`src/rtl/mem_arbiter_fsm_if.sv`:
```
// Bus bundle between the miss arbiter, the two caches' miss/fill ports and main memory.
// The arbiter takes the master view; the caches and memory model take the slave view.
interface mem_arbiter_fsm_if #(
  parameter int AWIDTH = 16,
  parameter int DWIDTH = 16,
  parameter int WORDS  = 8
);
  localparam int IW = (WORDS > 1) ? $clog2(WORDS) : 1;

  logic              i_miss;
  logic [AWIDTH-1:0] i_addr;
  logic              d_miss;
  logic              d_wr;
  logic [AWIDTH-1:0] d_addr;
  logic [DWIDTH-1:0] d_wdata;
  logic              mem_en;
  logic              mem_wr;
  logic [AWIDTH-1:0] mem_addr;
  logic [DWIDTH-1:0] mem_wdata;
  logic [DWIDTH-1:0] mem_rdata;
  logic              mem_valid;
  logic              fill_we;
  logic              fill_sel;
  logic [IW-1:0]     fill_idx;
  logic [DWIDTH-1:0] fill_data;
  logic              fill_last;
  logic              i_done;
  logic              d_done;
  logic              busy;

  modport master (
    input  i_miss, i_addr, d_miss, d_wr, d_addr, d_wdata, mem_rdata, mem_valid,
    output mem_en, mem_wr, mem_addr, mem_wdata,
    output fill_we, fill_sel, fill_idx, fill_data, fill_last,
    output i_done, d_done, busy
  );

  modport slave (
    output i_miss, i_addr, d_miss, d_wr, d_addr, d_wdata, mem_rdata, mem_valid,
    input  mem_en, mem_wr, mem_addr, mem_wdata,
    input  fill_we, fill_sel, fill_idx, fill_data, fill_last,
    input  i_done, d_done, busy
  );
endinterface

```
`src/rtl/mem_arbiter_fsm.sv`:
```
// Shares one multi-cycle memory between I-cache misses and D-cache misses/stores:
// block fills are issued back-to-back and returned words are streamed into the owning cache.
module mem_arbiter_fsm #(
  parameter int AWIDTH = 16,
  parameter int DWIDTH = 16,
  parameter int WORDS  = 8
) (
  input  logic             clk,
  input  logic             rst,
  mem_arbiter_fsm_if.master bus
);
  localparam int IW = (WORDS > 1) ? $clog2(WORDS) : 1;
  localparam logic [AWIDTH-1:0] BASE_MASK = ~AWIDTH'(2 * WORDS - 1);
  localparam logic [IW-1:0]     IC_LAST   = IW'(WORDS - 1);
  localparam logic [IW:0]       RC_LAST   = (IW + 1)'(WORDS - 1);
  localparam logic [IW:0]       RC_FULL   = (IW + 1)'(WORDS);

  typedef enum logic [2:0] {
    IDLE,
    WRITE,
    FILL,
    DRAIN,
    DONE
  } state_t;

  state_t            state, state_next;
  logic              owner, owner_next;
  logic [AWIDTH-1:0] base, base_next;
  logic [DWIDTH-1:0] wdata_q, wdata_next;
  logic [IW-1:0]     ic, ic_next;
  logic [IW:0]       rc, rc_next;

  always_ff @(posedge clk or negedge rst) begin
    if (!rst) begin
      state   <= IDLE;
      owner   <= 1'b0;
      base    <= '0;
      wdata_q <= '0;
      ic      <= '0;
      rc      <= '0;
    end else begin
      state   <= state_next;
      owner   <= owner_next;
      base    <= base_next;
      wdata_q <= wdata_next;
      ic      <= ic_next;
      rc      <= rc_next;
    end
  end

  // rc counts returned words; it is one bit wider so a full block is distinguishable from idx 0.
  always_comb begin
    state_next     = state;
    owner_next     = owner;
    base_next      = base;
    wdata_next     = wdata_q;
    ic_next        = ic;
    rc_next        = rc;
    bus.mem_en     = 1'b0;
    bus.mem_wr     = 1'b0;
    bus.mem_addr   = '0;
    bus.mem_wdata  = '0;
    bus.fill_we    = 1'b0;
    bus.fill_sel   = 1'b0;
    bus.fill_idx   = '0;
    bus.fill_data  = '0;
    bus.fill_last  = 1'b0;
    bus.i_done     = 1'b0;
    bus.d_done     = 1'b0;

    if ((state == FILL || state == DRAIN) && bus.mem_valid && rc != RC_FULL) begin
      bus.fill_we   = 1'b1;
      bus.fill_sel  = owner;
      bus.fill_idx  = rc[IW-1:0];
      bus.fill_data = bus.mem_rdata;
      bus.fill_last = (rc == RC_LAST);
      rc_next       = rc + 1'b1;
    end

    case (state)
      IDLE: begin
        if (bus.d_wr) begin
          owner_next = 1'b1;
          base_next  = bus.d_addr;
          wdata_next = bus.d_wdata;
          state_next = WRITE;
        end else if (bus.d_miss) begin
          owner_next = 1'b1;
          base_next  = bus.d_addr & BASE_MASK;
          ic_next    = '0;
          rc_next    = '0;
          state_next = FILL;
        end else if (bus.i_miss) begin
          owner_next = 1'b0;
          base_next  = bus.i_addr & BASE_MASK;
          ic_next    = '0;
          rc_next    = '0;
          state_next = FILL;
        end
      end
      WRITE: begin
        bus.mem_en    = 1'b1;
        bus.mem_wr    = 1'b1;
        bus.mem_addr  = base;
        bus.mem_wdata = wdata_q;
        state_next    = DONE;
      end
      FILL: begin
        bus.mem_en   = 1'b1;
        bus.mem_addr = base + AWIDTH'({ic, 1'b0});
        ic_next      = ic + 1'b1;
        if (ic == IC_LAST) begin
          state_next = (rc_next == RC_FULL) ? DONE : DRAIN;
        end
      end
      DRAIN: begin
        if (rc_next == RC_FULL) begin
          state_next = DONE;
        end
      end
      DONE: begin
        bus.i_done = ~owner;
        bus.d_done = owner;
        state_next = IDLE;
      end
      default: begin
        state_next = IDLE;
      end
    endcase
  end

  assign bus.busy = (state != IDLE);
endmodule
```
`src/flat_wrapper.sv`:
```
// flat-port wrapper written by rule: the top's interface ports become plain ports
module mem_arbiter_fsm_flat 
#(
  parameter int AWIDTH = 16,
  parameter int DWIDTH = 16,
  parameter int WORDS  = 8
)
  (clk, rst, bus_i_miss, bus_i_addr, bus_d_miss, bus_d_wr, bus_d_addr, bus_d_wdata, bus_mem_rdata, bus_mem_valid, bus_mem_en, bus_mem_wr, bus_mem_addr, bus_mem_wdata, bus_fill_we, bus_fill_sel, bus_fill_idx, bus_fill_data, bus_fill_last, bus_i_done, bus_d_done, bus_busy);
  mem_arbiter_fsm_if #(.AWIDTH(AWIDTH), .DWIDTH(DWIDTH), .WORDS(WORDS)) bus_i ();
  input  logic clk;
  input  logic rst;
  input wire logic [$bits(bus_i.i_miss)-1:0] bus_i_miss;
  input wire logic [$bits(bus_i.i_addr)-1:0] bus_i_addr;
  input wire logic [$bits(bus_i.d_miss)-1:0] bus_d_miss;
  input wire logic [$bits(bus_i.d_wr)-1:0] bus_d_wr;
  input wire logic [$bits(bus_i.d_addr)-1:0] bus_d_addr;
  input wire logic [$bits(bus_i.d_wdata)-1:0] bus_d_wdata;
  input wire logic [$bits(bus_i.mem_rdata)-1:0] bus_mem_rdata;
  input wire logic [$bits(bus_i.mem_valid)-1:0] bus_mem_valid;
  output wire logic [$bits(bus_i.mem_en)-1:0] bus_mem_en;
  output wire logic [$bits(bus_i.mem_wr)-1:0] bus_mem_wr;
  output wire logic [$bits(bus_i.mem_addr)-1:0] bus_mem_addr;
  output wire logic [$bits(bus_i.mem_wdata)-1:0] bus_mem_wdata;
  output wire logic [$bits(bus_i.fill_we)-1:0] bus_fill_we;
  output wire logic [$bits(bus_i.fill_sel)-1:0] bus_fill_sel;
  output wire logic [$bits(bus_i.fill_idx)-1:0] bus_fill_idx;
  output wire logic [$bits(bus_i.fill_data)-1:0] bus_fill_data;
  output wire logic [$bits(bus_i.fill_last)-1:0] bus_fill_last;
  output wire logic [$bits(bus_i.i_done)-1:0] bus_i_done;
  output wire logic [$bits(bus_i.d_done)-1:0] bus_d_done;
  output wire logic [$bits(bus_i.busy)-1:0] bus_busy;
  assign bus_i.i_miss = bus_i_miss;
  assign bus_i.i_addr = bus_i_addr;
  assign bus_i.d_miss = bus_d_miss;
  assign bus_i.d_wr = bus_d_wr;
  assign bus_i.d_addr = bus_d_addr;
  assign bus_i.d_wdata = bus_d_wdata;
  assign bus_i.mem_rdata = bus_mem_rdata;
  assign bus_i.mem_valid = bus_mem_valid;
  assign bus_mem_en = bus_i.mem_en;
  assign bus_mem_wr = bus_i.mem_wr;
  assign bus_mem_addr = bus_i.mem_addr;
  assign bus_mem_wdata = bus_i.mem_wdata;
  assign bus_fill_we = bus_i.fill_we;
  assign bus_fill_sel = bus_i.fill_sel;
  assign bus_fill_idx = bus_i.fill_idx;
  assign bus_fill_data = bus_i.fill_data;
  assign bus_fill_last = bus_i.fill_last;
  assign bus_i_done = bus_i.i_done;
  assign bus_d_done = bus_i.d_done;
  assign bus_busy = bus_i.busy;
  mem_arbiter_fsm #(.AWIDTH(AWIDTH), .DWIDTH(DWIDTH), .WORDS(WORDS)) u_core (.clk(clk), .rst(rst), .bus(bus_i));
endmodule
```
`config.mk`:
```
export PLATFORM = ihp-sg13g2
export DESIGN_NAME = mem_arbiter_fsm_flat
export DESIGN_NICKNAME = d
export VERILOG_FILES = /design/src/rtl/mem_arbiter_fsm_if.sv /design/src/rtl/mem_arbiter_fsm.sv /design/src/flat_wrapper.sv
export SDC_FILE = /design/constraint.sdc
export NUM_CORES = 1
export LEC_CHECK = 0
export BUFFER_PORTS_ARGS = -buffer_cell sg13g2_buf_2
export CORE_MARGIN = 24
export CORE_UTILIZATION = 45
export DETAILED_ROUTE_END_ITERATION = 6
export PLACE_DENSITY = 0.78
export SYNTH_ARGS = -nofsm -noshare
export SYNTH_HDL_FRONTEND = slang
export SYNTH_SLANG_ARGS = --single-unit
```
`constraint.sdc`:
```
create_clock -name clk -period 1 [get_ports clk]
set_input_delay 0.05 -clock clk [delete_from_list [all_inputs] [get_ports clk]]
set_output_delay 0.05 -clock clk [all_outputs]
set_load 0.1 [all_outputs]
```
==> results.py, run 1 <==
metrics = {
    "synthesis": {
        "ys_ff_latch": 43,
        "synth-xor-area-share_pct": 2.10,
        "synth_comb_area_leader": "simple AND/OR/NAND/NOR gates",
        "synth_area_per_cell_um2": 16.2,
        "ys_types": 33,
        "syn_inst": 300,
        "yosysWarnings": 1,
        "synthSimpleGateAreaFrac_pct": 23.6,
        "synth_compound_area_share_pct": 10.8,
        "syn_nets": 370,
        "synth_mux_area_share_pct": 13.8,
        "synth_flop_cell": "dfrbpq_1",
        "ys_seq_area_share_pct": 43.4,
        "synth_area_um2": 4850,
    },
    "floorplan": {
        "die_y_um": 152,
        "die_w_um": 152,
        "floorplan.initialDensity_pct": 47.6,
        "rows": 26,
        "ios": 129,
    },
    "placement": {
        "io_buffers": 124,
        "dp_hpwl_mm": 13.4,
        "place_congestion": 0.622,
        "dpl_cell_area_um2": 8670,
    },
    "clock_network": {
        "cts_hold_buf": 0,
        "clock_sinks": 43,
        "root_buffer": "buf_4",
        "cts-htree-levels": 3,
        "clockBufferDepth": 2,
        "cts_made_buffers": 9,
    },
    "outcome": {
        "stop_error": "[ERROR DPL-0038] Utilization greater than 100%, impossible to legalize",
        "outcome": "stopped before the end",
        "failing_step": "global routing (5_1_grt)",
    },
    "global_routing": {
        "grt_max_degree": 9,
    },
    "timing": {
        "grt-worst-endpoint": "bus_mem_addr[15]",
        "worstEndpointType": "top-level output",
    },
}
per-stage QoR:
stage / setup WS (ps) / instances / util (%) / TNS (ps)
floorplan: -639 / 300 / - / -12030
global placement: -169 / 490 / 85.1 / -1560
detailed placement: -313 / 490 / 85.1 / -3540
CTS: -562 / 526 / 91.1 / -17180
kinds of logic after synthesis:
logic type                count (synthesis)
AOI/OAI and AO/OA                        53
and+or+nand+nor                         123
buffers and inverters                    37
DFF                                      43
xor gates and xnor gates                  7
muxes                                    37
cell usage after synthesis (all sizes together) (2+ instances only):
library cell / count / area (um2)
nor2: 22 / 163
inv: 20 / 111
o21ai: 24 / 218
nand3: 7 / 63.5
mux2: 37 / 671
nand2b: 2 / 18.1
nand3b: 2 / 25.4
and2: 37 / 336
nor2b: 2 / 18.1
a21o: 5 / 63.5
nand2: 23 / 167
xnor2: 6 / 87.1
nor4: 7 / 109
dfrbpq: 43 / 2110
a22oi: 8 / 86.8
buf: 17 / 192
and4: 4 / 58.1
a21oi: 15 / 142
and3: 2 / 25.4
nor3: 12 / 123
repair_timing:
| item | in CTS |
|---|---|
| resized for setup | 49 |
| pin swaps | 27 |
| gates cloned | 0 |
| endpoints found under the setup margin | 75 |
| setup buffers | 23 |
==> inputs of run 2 (changes only) <==
--- a/config.mk
+++ b/config.mk
@@ -7,9 +7,9 @@
 export LEC_CHECK = 0
 export BUFFER_PORTS_ARGS = -buffer_cell sg13g2_buf_2
 export CORE_MARGIN = 24
-export CORE_UTILIZATION = 45
+export CORE_UTILIZATION = 40
 export DETAILED_ROUTE_END_ITERATION = 6
-export PLACE_DENSITY = 0.78
+export PLACE_DENSITY_LB_ADDON = 0.15
 export SYNTH_ARGS = -nofsm -noshare
 export SYNTH_HDL_FRONTEND = slang
 export SYNTH_SLANG_ARGS = --single-unit
==> constraint.sdc (replaced) <==
create_clock -name clk -period 1.3 [get_ports clk]
set_input_delay 0.065 -clock clk [delete_from_list [all_inputs] [get_ports clk]]
set_output_delay 0.065 -clock clk [all_outputs]
set_load 0.1 [all_outputs]
==> run 2 against run 1 <==
  * The flow now finishes, with violations (setup timing)
  * Synthesized cell count stayed put
  * Synthesized area stayed put
==> results.py, run 2 <==
metrics = {
    "outcome": {
        "outcome": "finished, violations left",
        "violations": "setup timing",
    },
    "critical_path": {
        "worstSetupPathType": "reg2out",
        "timing.reg2reg.setup_slack_ps": 70,
        "worstPathCellList": "and4_1, nand3_1, nor4_1, a22oi_1, o21ai_1, buf_16",
        "cp_num_buf_inv": 1,
        "ff2ff_path_depth": 8,
        "cp.arrival_ps": 1420,
        "slowest_stage": "dfrbpq_1",
        "cp.depth": 6,
        "startpoint_type": "flip-flop",
        "path_delay_family": "simple AND/OR/NAND/NOR gates",
        "required_ps": 1240,
        "crit_path_end_kind": "primary output",
        "max_stage_delay_ps": 280,
        "crit_fanout": 7,
        "rr_startpoint": "u_core.state[2]$_DFFE_PN0P_",
        "r2r_end": "u_core.state[2]$_DFFE_PN0P_",
    },
    "detailed_routing": {
        "dr.first_iter.drc_count": 117,
        "detail-route-antenna-nets": 0,
        "totalWireLength_mm": 13.6,
        "via_count": 2685,
        "wl_per_cell_um": 27.9,
        "drtPass1Iterations": 4,
        "drc": 0,
        "via_per_inst": 5.52,
    },
    "finish": {
        "register_area_um2": 2120,
        "areaGrowthSynthToFinish_pct": 72.2,
        "final_cell_mix": "buf_2 (88), buf_16 (41), buf_1 (39)",
        "multiInputGateArea_um2": 2570,
        "drive_gt1_share_pct": 44.2,
        "mostFrequentLayoutCell": "buf_2",
        "reg.largest.list": "u_core.base (16), u_core.wdata_q (16), u_core.rc (4)",
        "fillCellCount": 520,
        "diodes": 0,
        "utilization_pct": 71.8,
        "finalNetCount": 551,
    },
    "timing": {
        "drv_fanout": 0,
        "tightest_slew_ps": 310,
        "rsz0062_at_grt": "true",
        "whs_ps": 28.3,
        "finalCritPeriodShare_pct": 114,
        "setup_viol": 13,
        "relSlewSlack_pct": 87.7,
        "slew_viol_final": 0,
        "setup_ws_ps": -183,
        "fin_worst_skew_ps": 5.17,
        "finalHoldViolations": 0,
        "fmax_mhz": 674,
        "finalCriticalPeriod_ps": 1480,
    },
    "synthesis": {
        "ys_top_cells_by_count": "dfrbpq_1 (43), and2_1 (37), mux2_1 (37)",
        "synth_flop_cell": "dfrbpq_1",
        "syn_nets": 370,
        "synth_area_per_cell_um2": 16.2,
        "ys_ff_latch": 43,
        "ys_types": 33,
        "ys_seq_area_share_pct": 43.4,
        "syn_inst": 300,
        "synth_top_cell_by_area": "dfrbpq_1",
        "synth_top_area_share_pct": 43.4,
        "synthTopCellsByArea": "dfrbpq_1 (43%), mux2_1 (14%), and2_1 (6.9%)",
        "yosysWarnings": 1,
        "yosys.cell_count.top_type": "dfrbpq_1",
        "synth_area_um2": 4850,
    },
    "power_and_ir_drop": {
        "powerDensity_nw_per_um2": 1160,
        "seqPwrFrac_pct": 30.2,
        "power.switching_w": 0.00399,
        "power_frac_clock_pct": 6.0,
        "p_leak_nw": 309,
        "power_frac_comb_pct": 63.8,
        "p_sw_share_pct": 41.1,
        "ir_worst_vdd_mv": 18.6,
        "p_int_w": 0.00571,
    },
    "min_path": {
        "hold_class": "in2reg",
        "min_from": "bus_d_wdata[11]",
        "min_path_cells": 2,
        "worstHoldEndpoint": "u_core.wdata_q[11]$_DFFE_PN0P_",
    },
    "floorplan": {
        "tap_cells": 0,
        "core_area_um2": 11600,
        "die_w_um": 158,
        "floorplan.initialDensity_pct": 41.7,
        "ios": 129,
        "rows": 28,
        "fp.dieArea_um2": 25000,
        "die_y_um": 158,
    },
    "clock_network": {
        "clkTransAtPathRegs_ps": 50,
        "cts_made_buffers": 9,
        "cts-htree-levels": 3,
        "cts_tree": "built",
        "root_buffer": "buf_4",
        "clock_sinks": 43,
        "clockBufferDepth": 2,
        "clock_latency_ps": 230,
    },
    "global_routing": {
        "grt_pass1_wl_mm": 19.9,
        "gr-total-overflow": 0,
        "first_global_vias": 2820,
        "antenna_found_initial": 0,
        "grt_max_degree": 9,
        "grtUsageTotal_pct": 7.28,
    },
    "placement": {
        "place_congestion": 0.587,
        "io_buffers": 124,
        "pre_cts_slack_ps": 35.4,
        "dp_hpwl_mm": 11.0,
    },
    "run": {
        "cap_viol_max_count": 0,
    },
}
==> run 2: cell counts after synthesis <==
Identical to the previous run, type by type.
==> run 2: what timing repair did <==
| action | in CTS | in global routing |
|---|---|---|
| pin swaps | 16 | 35 |
| setup endpoints to repair | 42 | 51 |
| setup buffers | 11 | 9 |
| hold buffers | 0 | 0 |
| gates resized for setup | 18 | 43 |
==> run 2: cell families (layout without fill, tap and decap cells) <==
group                  count (synthesis)  after routing  share of synthesized area (%)
AO/OA/AOI/OAI                         53             53                           10.8
XOR/XNOR                               7              7                           2.10
flip-flops                            43             43                           43.4
AND/OR/NAND/NOR                      123            123                           23.6
multiplexers                          37             37                           13.8
buffers and inverters                 37            223                           6.25
==> run 2: per-layer routing <==
metal	vias to the layer above	GRT usage (%)	routed length, um
Metal5	-	0	26
Metal1	1432	-	-
Metal4	2	0	351
Metal3	51	12.3	6510
Metal2	1200	17.3	6690
==> run 2: through the flow <==
| stage | std cells | area, um2 | power (W) | setup TNS (ps) |
|---|---|---|---|---|
| 2_1_floorplan | 300 | 4930 | 0.00622 | -3860 |
| 3_3_place_gp | 450 | 7660 | 0.00860 | 0 |
| 3_5_place_dp | 450 | 7660 | 0.00869 | 0 |
| 4_1_cts | 477 | 8020 | 0.00942 | -1730 |
| 5_1_grt | 486 | 8350 | 0.0101 | -4090 |
| 6_report | 486 | 8350 | 0.00970 | -1500 |
==> run 2: power groups by stage <==
stage          registers, W  clock network [W]  logic, W
6_report            0.00293           0.000586   0.00619
3_5_place_dp        0.00294                  0   0.00574
5_1_grt             0.00298           0.000662   0.00650
2_1_floorplan       0.00288                  0   0.00334
4_1_cts             0.00293           0.000605   0.00589
3_3_place_gp        0.00291                  0   0.00569
==> run 2: worst max path at each step <==
stage	from	to	slack, ps
final	u_core.base[10]$_DFFE_PN0P_	bus_mem_addr[15]	-180
after global routing	u_core.ic[0]$_DFFE_PN0P_	bus_mem_addr[13]	-270
after CTS	u_core.base[1]$_DFFE_PN0P_	bus_mem_addr[7]	-160
after detailed placement	u_core.base[1]$_DFFE_PN0P_	bus_mem_addr[12]	40
after global placement	u_core.base[1]$_DFFE_PN0P_	bus_mem_addr[7]	50
after floorplan	u_core.ic[0]$_DFFE_PN0P_	bus_mem_addr[14]	-350
==> run 2: final cells by class <==
class | count | area share (%)
clock buffer | 11 | 1.74
clock inverter | 5 | 0.326
inverter | 20 | 1.39
multi-input combinational | 220 | 30.7
sequential | 43 | 25.4
timing repair buffer | 187 | 40.4
==> run 2: worst reg2reg max path: stages (launching register included) <==
cell and delay (ps):
dfrbpq_2 210, buf_1 70, buf_2 70, nand3b_1 140, buf_2 140, nor4_2 190, nor2_1 90, mux2_1 120
nor3_1 70
Power figures use the tool's default switching activity.
==> inputs of run 3 (changes only) <==
--- a/config.mk
+++ b/config.mk
@@ -10,6 +10,7 @@
 export CORE_UTILIZATION = 40
 export DETAILED_ROUTE_END_ITERATION = 6
 export PLACE_DENSITY_LB_ADDON = 0.15
+export RECOVER_POWER = 25
 export SYNTH_ARGS = -nofsm -noshare
 export SYNTH_HDL_FRONTEND = slang
 export SYNTH_SLANG_ARGS = --single-unit
==> run 3 against run 2 <==
  * The run still ends with setup timing unresolved
  * Combinational power barely moved
  * Global-route usage is the same
  * Setup slack got worse by 1.0 ps
==> results.py, run 3 (synthesis results as in run 2) <==
metrics = {
    "finish": {
        "mostFrequentLayoutCell": "buf_2",
        "areaGrowthSynthToFinish_pct": 72.1,
        "fin_cells": 486,
        "finalNetCount": 551,
        "final_cell_mix": "buf_2 (86), buf_1 (41), buf_16 (41)",
        "diodes": 0,
        "drive_gt1_share_pct": 43.8,
        "reg.largest.list": "u_core.base (16), u_core.wdata_q (16), u_core.rc (4)",
        "utilization_pct": 71.7,
    },
    "critical_path": {
        "required_ps": 1240,
        "slowest_stage": "dfrbpq_1",
        "path_delay_family": "simple AND/OR/NAND/NOR gates",
        "crit_fanout": 7,
        "startpoint_type": "flip-flop",
        "max_stage_delay_ps": 270,
        "cp.depth": 6,
        "cp_num_buf_inv": 1,
        "worstPathCellList": "and4_1, nand3_1, nor4_1, a22oi_1, o21ai_1, buf_16",
        "worstSetupPathType": "reg2out",
        "ff2ff_path_depth": 8,
        "cp.arrival_ps": 1420,
        "crit_path_end_kind": "primary output",
    },
    "power_and_ir_drop": {
        "power.switching_w": 0.00400,
        "power_frac_clock_pct": 6.1,
        "p_total_w": 0.00970,
        "p_leak_nw": 309,
        "p_int_w": 0.00571,
        "seqPwrFrac_pct": 30.2,
        "ir_worst_vdd_mv": 18.6,
        "powerDensity_nw_per_um2": 1160,
        "power_frac_comb_pct": 63.8,
        "p_sw_share_pct": 41.2,
    },
    "detailed_routing": {
        "dr.first_iter.drc_count": 114,
        "detail-route-antenna-nets": 0,
        "via_count": 2687,
        "wl_per_cell_um": 28.0,
        "drc": 0,
        "drtPass1Iterations": 4,
        "totalWireLength_mm": 13.6,
        "via_per_inst": 5.53,
    },
    "timing": {
        "finalCriticalPeriod_ps": 1480,
        "drv_fanout": 0,
        "slew_viol_final": 0,
        "rsz0062_at_grt": "true",
        "fin_worst_skew_ps": 5.16,
        "relSlewSlack_pct": 87.7,
        "tightest_slew_ps": 310,
        "setup_viol": 13,
        "finalHoldViolations": 0,
        "setup_ws_ps": -184,
        "finalCritPeriodShare_pct": 114,
        "fmax_mhz": 674,
    },
    "min_path": {
        "min_path_cells": 2,
        "hold_class": "in2reg",
    },
    "global_routing": {
        "antenna_found_initial": 0,
        "grt_pass1_wl_mm": 19.9,
        "grtUsageTotal_pct": 7.28,
        "grt_max_degree": 9,
        "first_global_vias": 2820,
        "gr-total-overflow": 0,
    },
    "clock_network": {
        "cts_made_buffers": 9,
        "clkTransAtPathRegs_ps": 50,
        "clockBufferDepth": 2,
        "root_buffer": "buf_4",
        "clock_sinks": 43,
        "cts_tree": "built",
        "clock_latency_ps": 230,
        "cts_hold_buf": 0,
        "cts-htree-levels": 3,
    },
    "outcome": {
        "outcome": "finished, violations left",
        "violations": "setup timing",
    },
    "placement": {
        "dp_cells": 450,
        "io_buffers": 124,
        "pre_cts_slack_ps": 35.4,
        "place_congestion": 0.587,
        "dp_hpwl_mm": 11.0,
    },
    "run": {
        "cap_viol_max_count": 0,
    },
    "floorplan": {
        "die_w_um": 158,
        "tap_cells": 0,
        "fp.dieArea_um2": 25000,
        "rows": 28,
        "ios": 129,
        "core_area_um2": 11600,
        "floorplan.initialDensity_pct": 41.7,
        "die_y_um": 158,
    },
}
[run 3: cell types whose count changed in the layout (fill, tap and decap cells not counted)]
cell and delta:
buf_1 +2, buf_2 -2
[run 3: final timing paths]
check                                                  to  slack [ps]                   startpoint
max                                      bus_mem_addr[15]        -180  u_core.base[10]$_DFFE_PN0P_
min                        u_core.wdata_q[11]$_DFFE_PN0P_          30              bus_d_wdata[11]
max reg2reg                   u_core.state[2]$_DFFE_PN0P_          60  u_core.state[2]$_DFFE_PN0P_
min reg2reg                        u_core.rc[0]$_DFF_PN0_         310       u_core.rc[0]$_DFF_PN0_
max in group asynchronous   u_core.wdata_q[5]$_DFFE_PN0P_         680                          rst
min in group asynchronous     u_core.base[15]$_DFFE_PN0P_         180                          rst
[run 3: cell type report]
class	count	area (um2)
timing repair buffer	187	3370
clock inverter	5	27.2
clock buffer	11	145
sequential	43	2120
inverter	20	116
fill	521	3290
multi-input combinational	220	2570
[run 3: worst register-to-register path, stage delays in order, from the launching register on]
cell and delay, ps:
dfrbpq_2 210, buf_1 70, buf_2 70, nand3b_1 140, buf_2 140, nor4_2 190, nor2_1 90, mux2_1 130
nor3_1 70
[run 3: repair_timing]
item / in CTS / in global routing
endpoints found under the hold margin: 0 / 0
gates resized for setup: 18 / 43
setup endpoints to repair: 42 / 51
pin swaps: 16 / 35
setup buffers: 11 / 9
[run 3: power groups by stage]
stage          Clock [W]  Combinational (W)  Sequential [W]
6_report        0.000588            0.00619         0.00293
5_1_grt         0.000662            0.00649         0.00298
4_1_cts         0.000605            0.00589         0.00293
3_5_place_dp           0            0.00574         0.00294
3_3_place_gp           0            0.00569         0.00291
2_1_floorplan          0            0.00334         0.00288
[run 3: per-layer routing]
| metal | GRT usage [%] | part of all wire (%) | wire [um] | up-vias |
|---|---|---|---|---|
| Metal5 | 0 | 0.30 | 41 | - |
| Metal4 | 0 | 1.7 | 231 | 4 |
| Metal3 | 12.3 | 48 | 6470 | 44 |
| Metal2 | 17.3 | 50 | 6850 | 1208 |
| Metal1 | - | - | - | 1431 |
[run 3: through the flow]
stage	cell area (um2)	TNS [ps]	hold WS (ps)
after floorplan	4930	-3860	162
after detailed placement	7660	0	260
after global routing	8350	-4090	0.543
after CTS	8020	-1730	17.5
final	8350	-1530	26.0
after global placement	7660	0	260
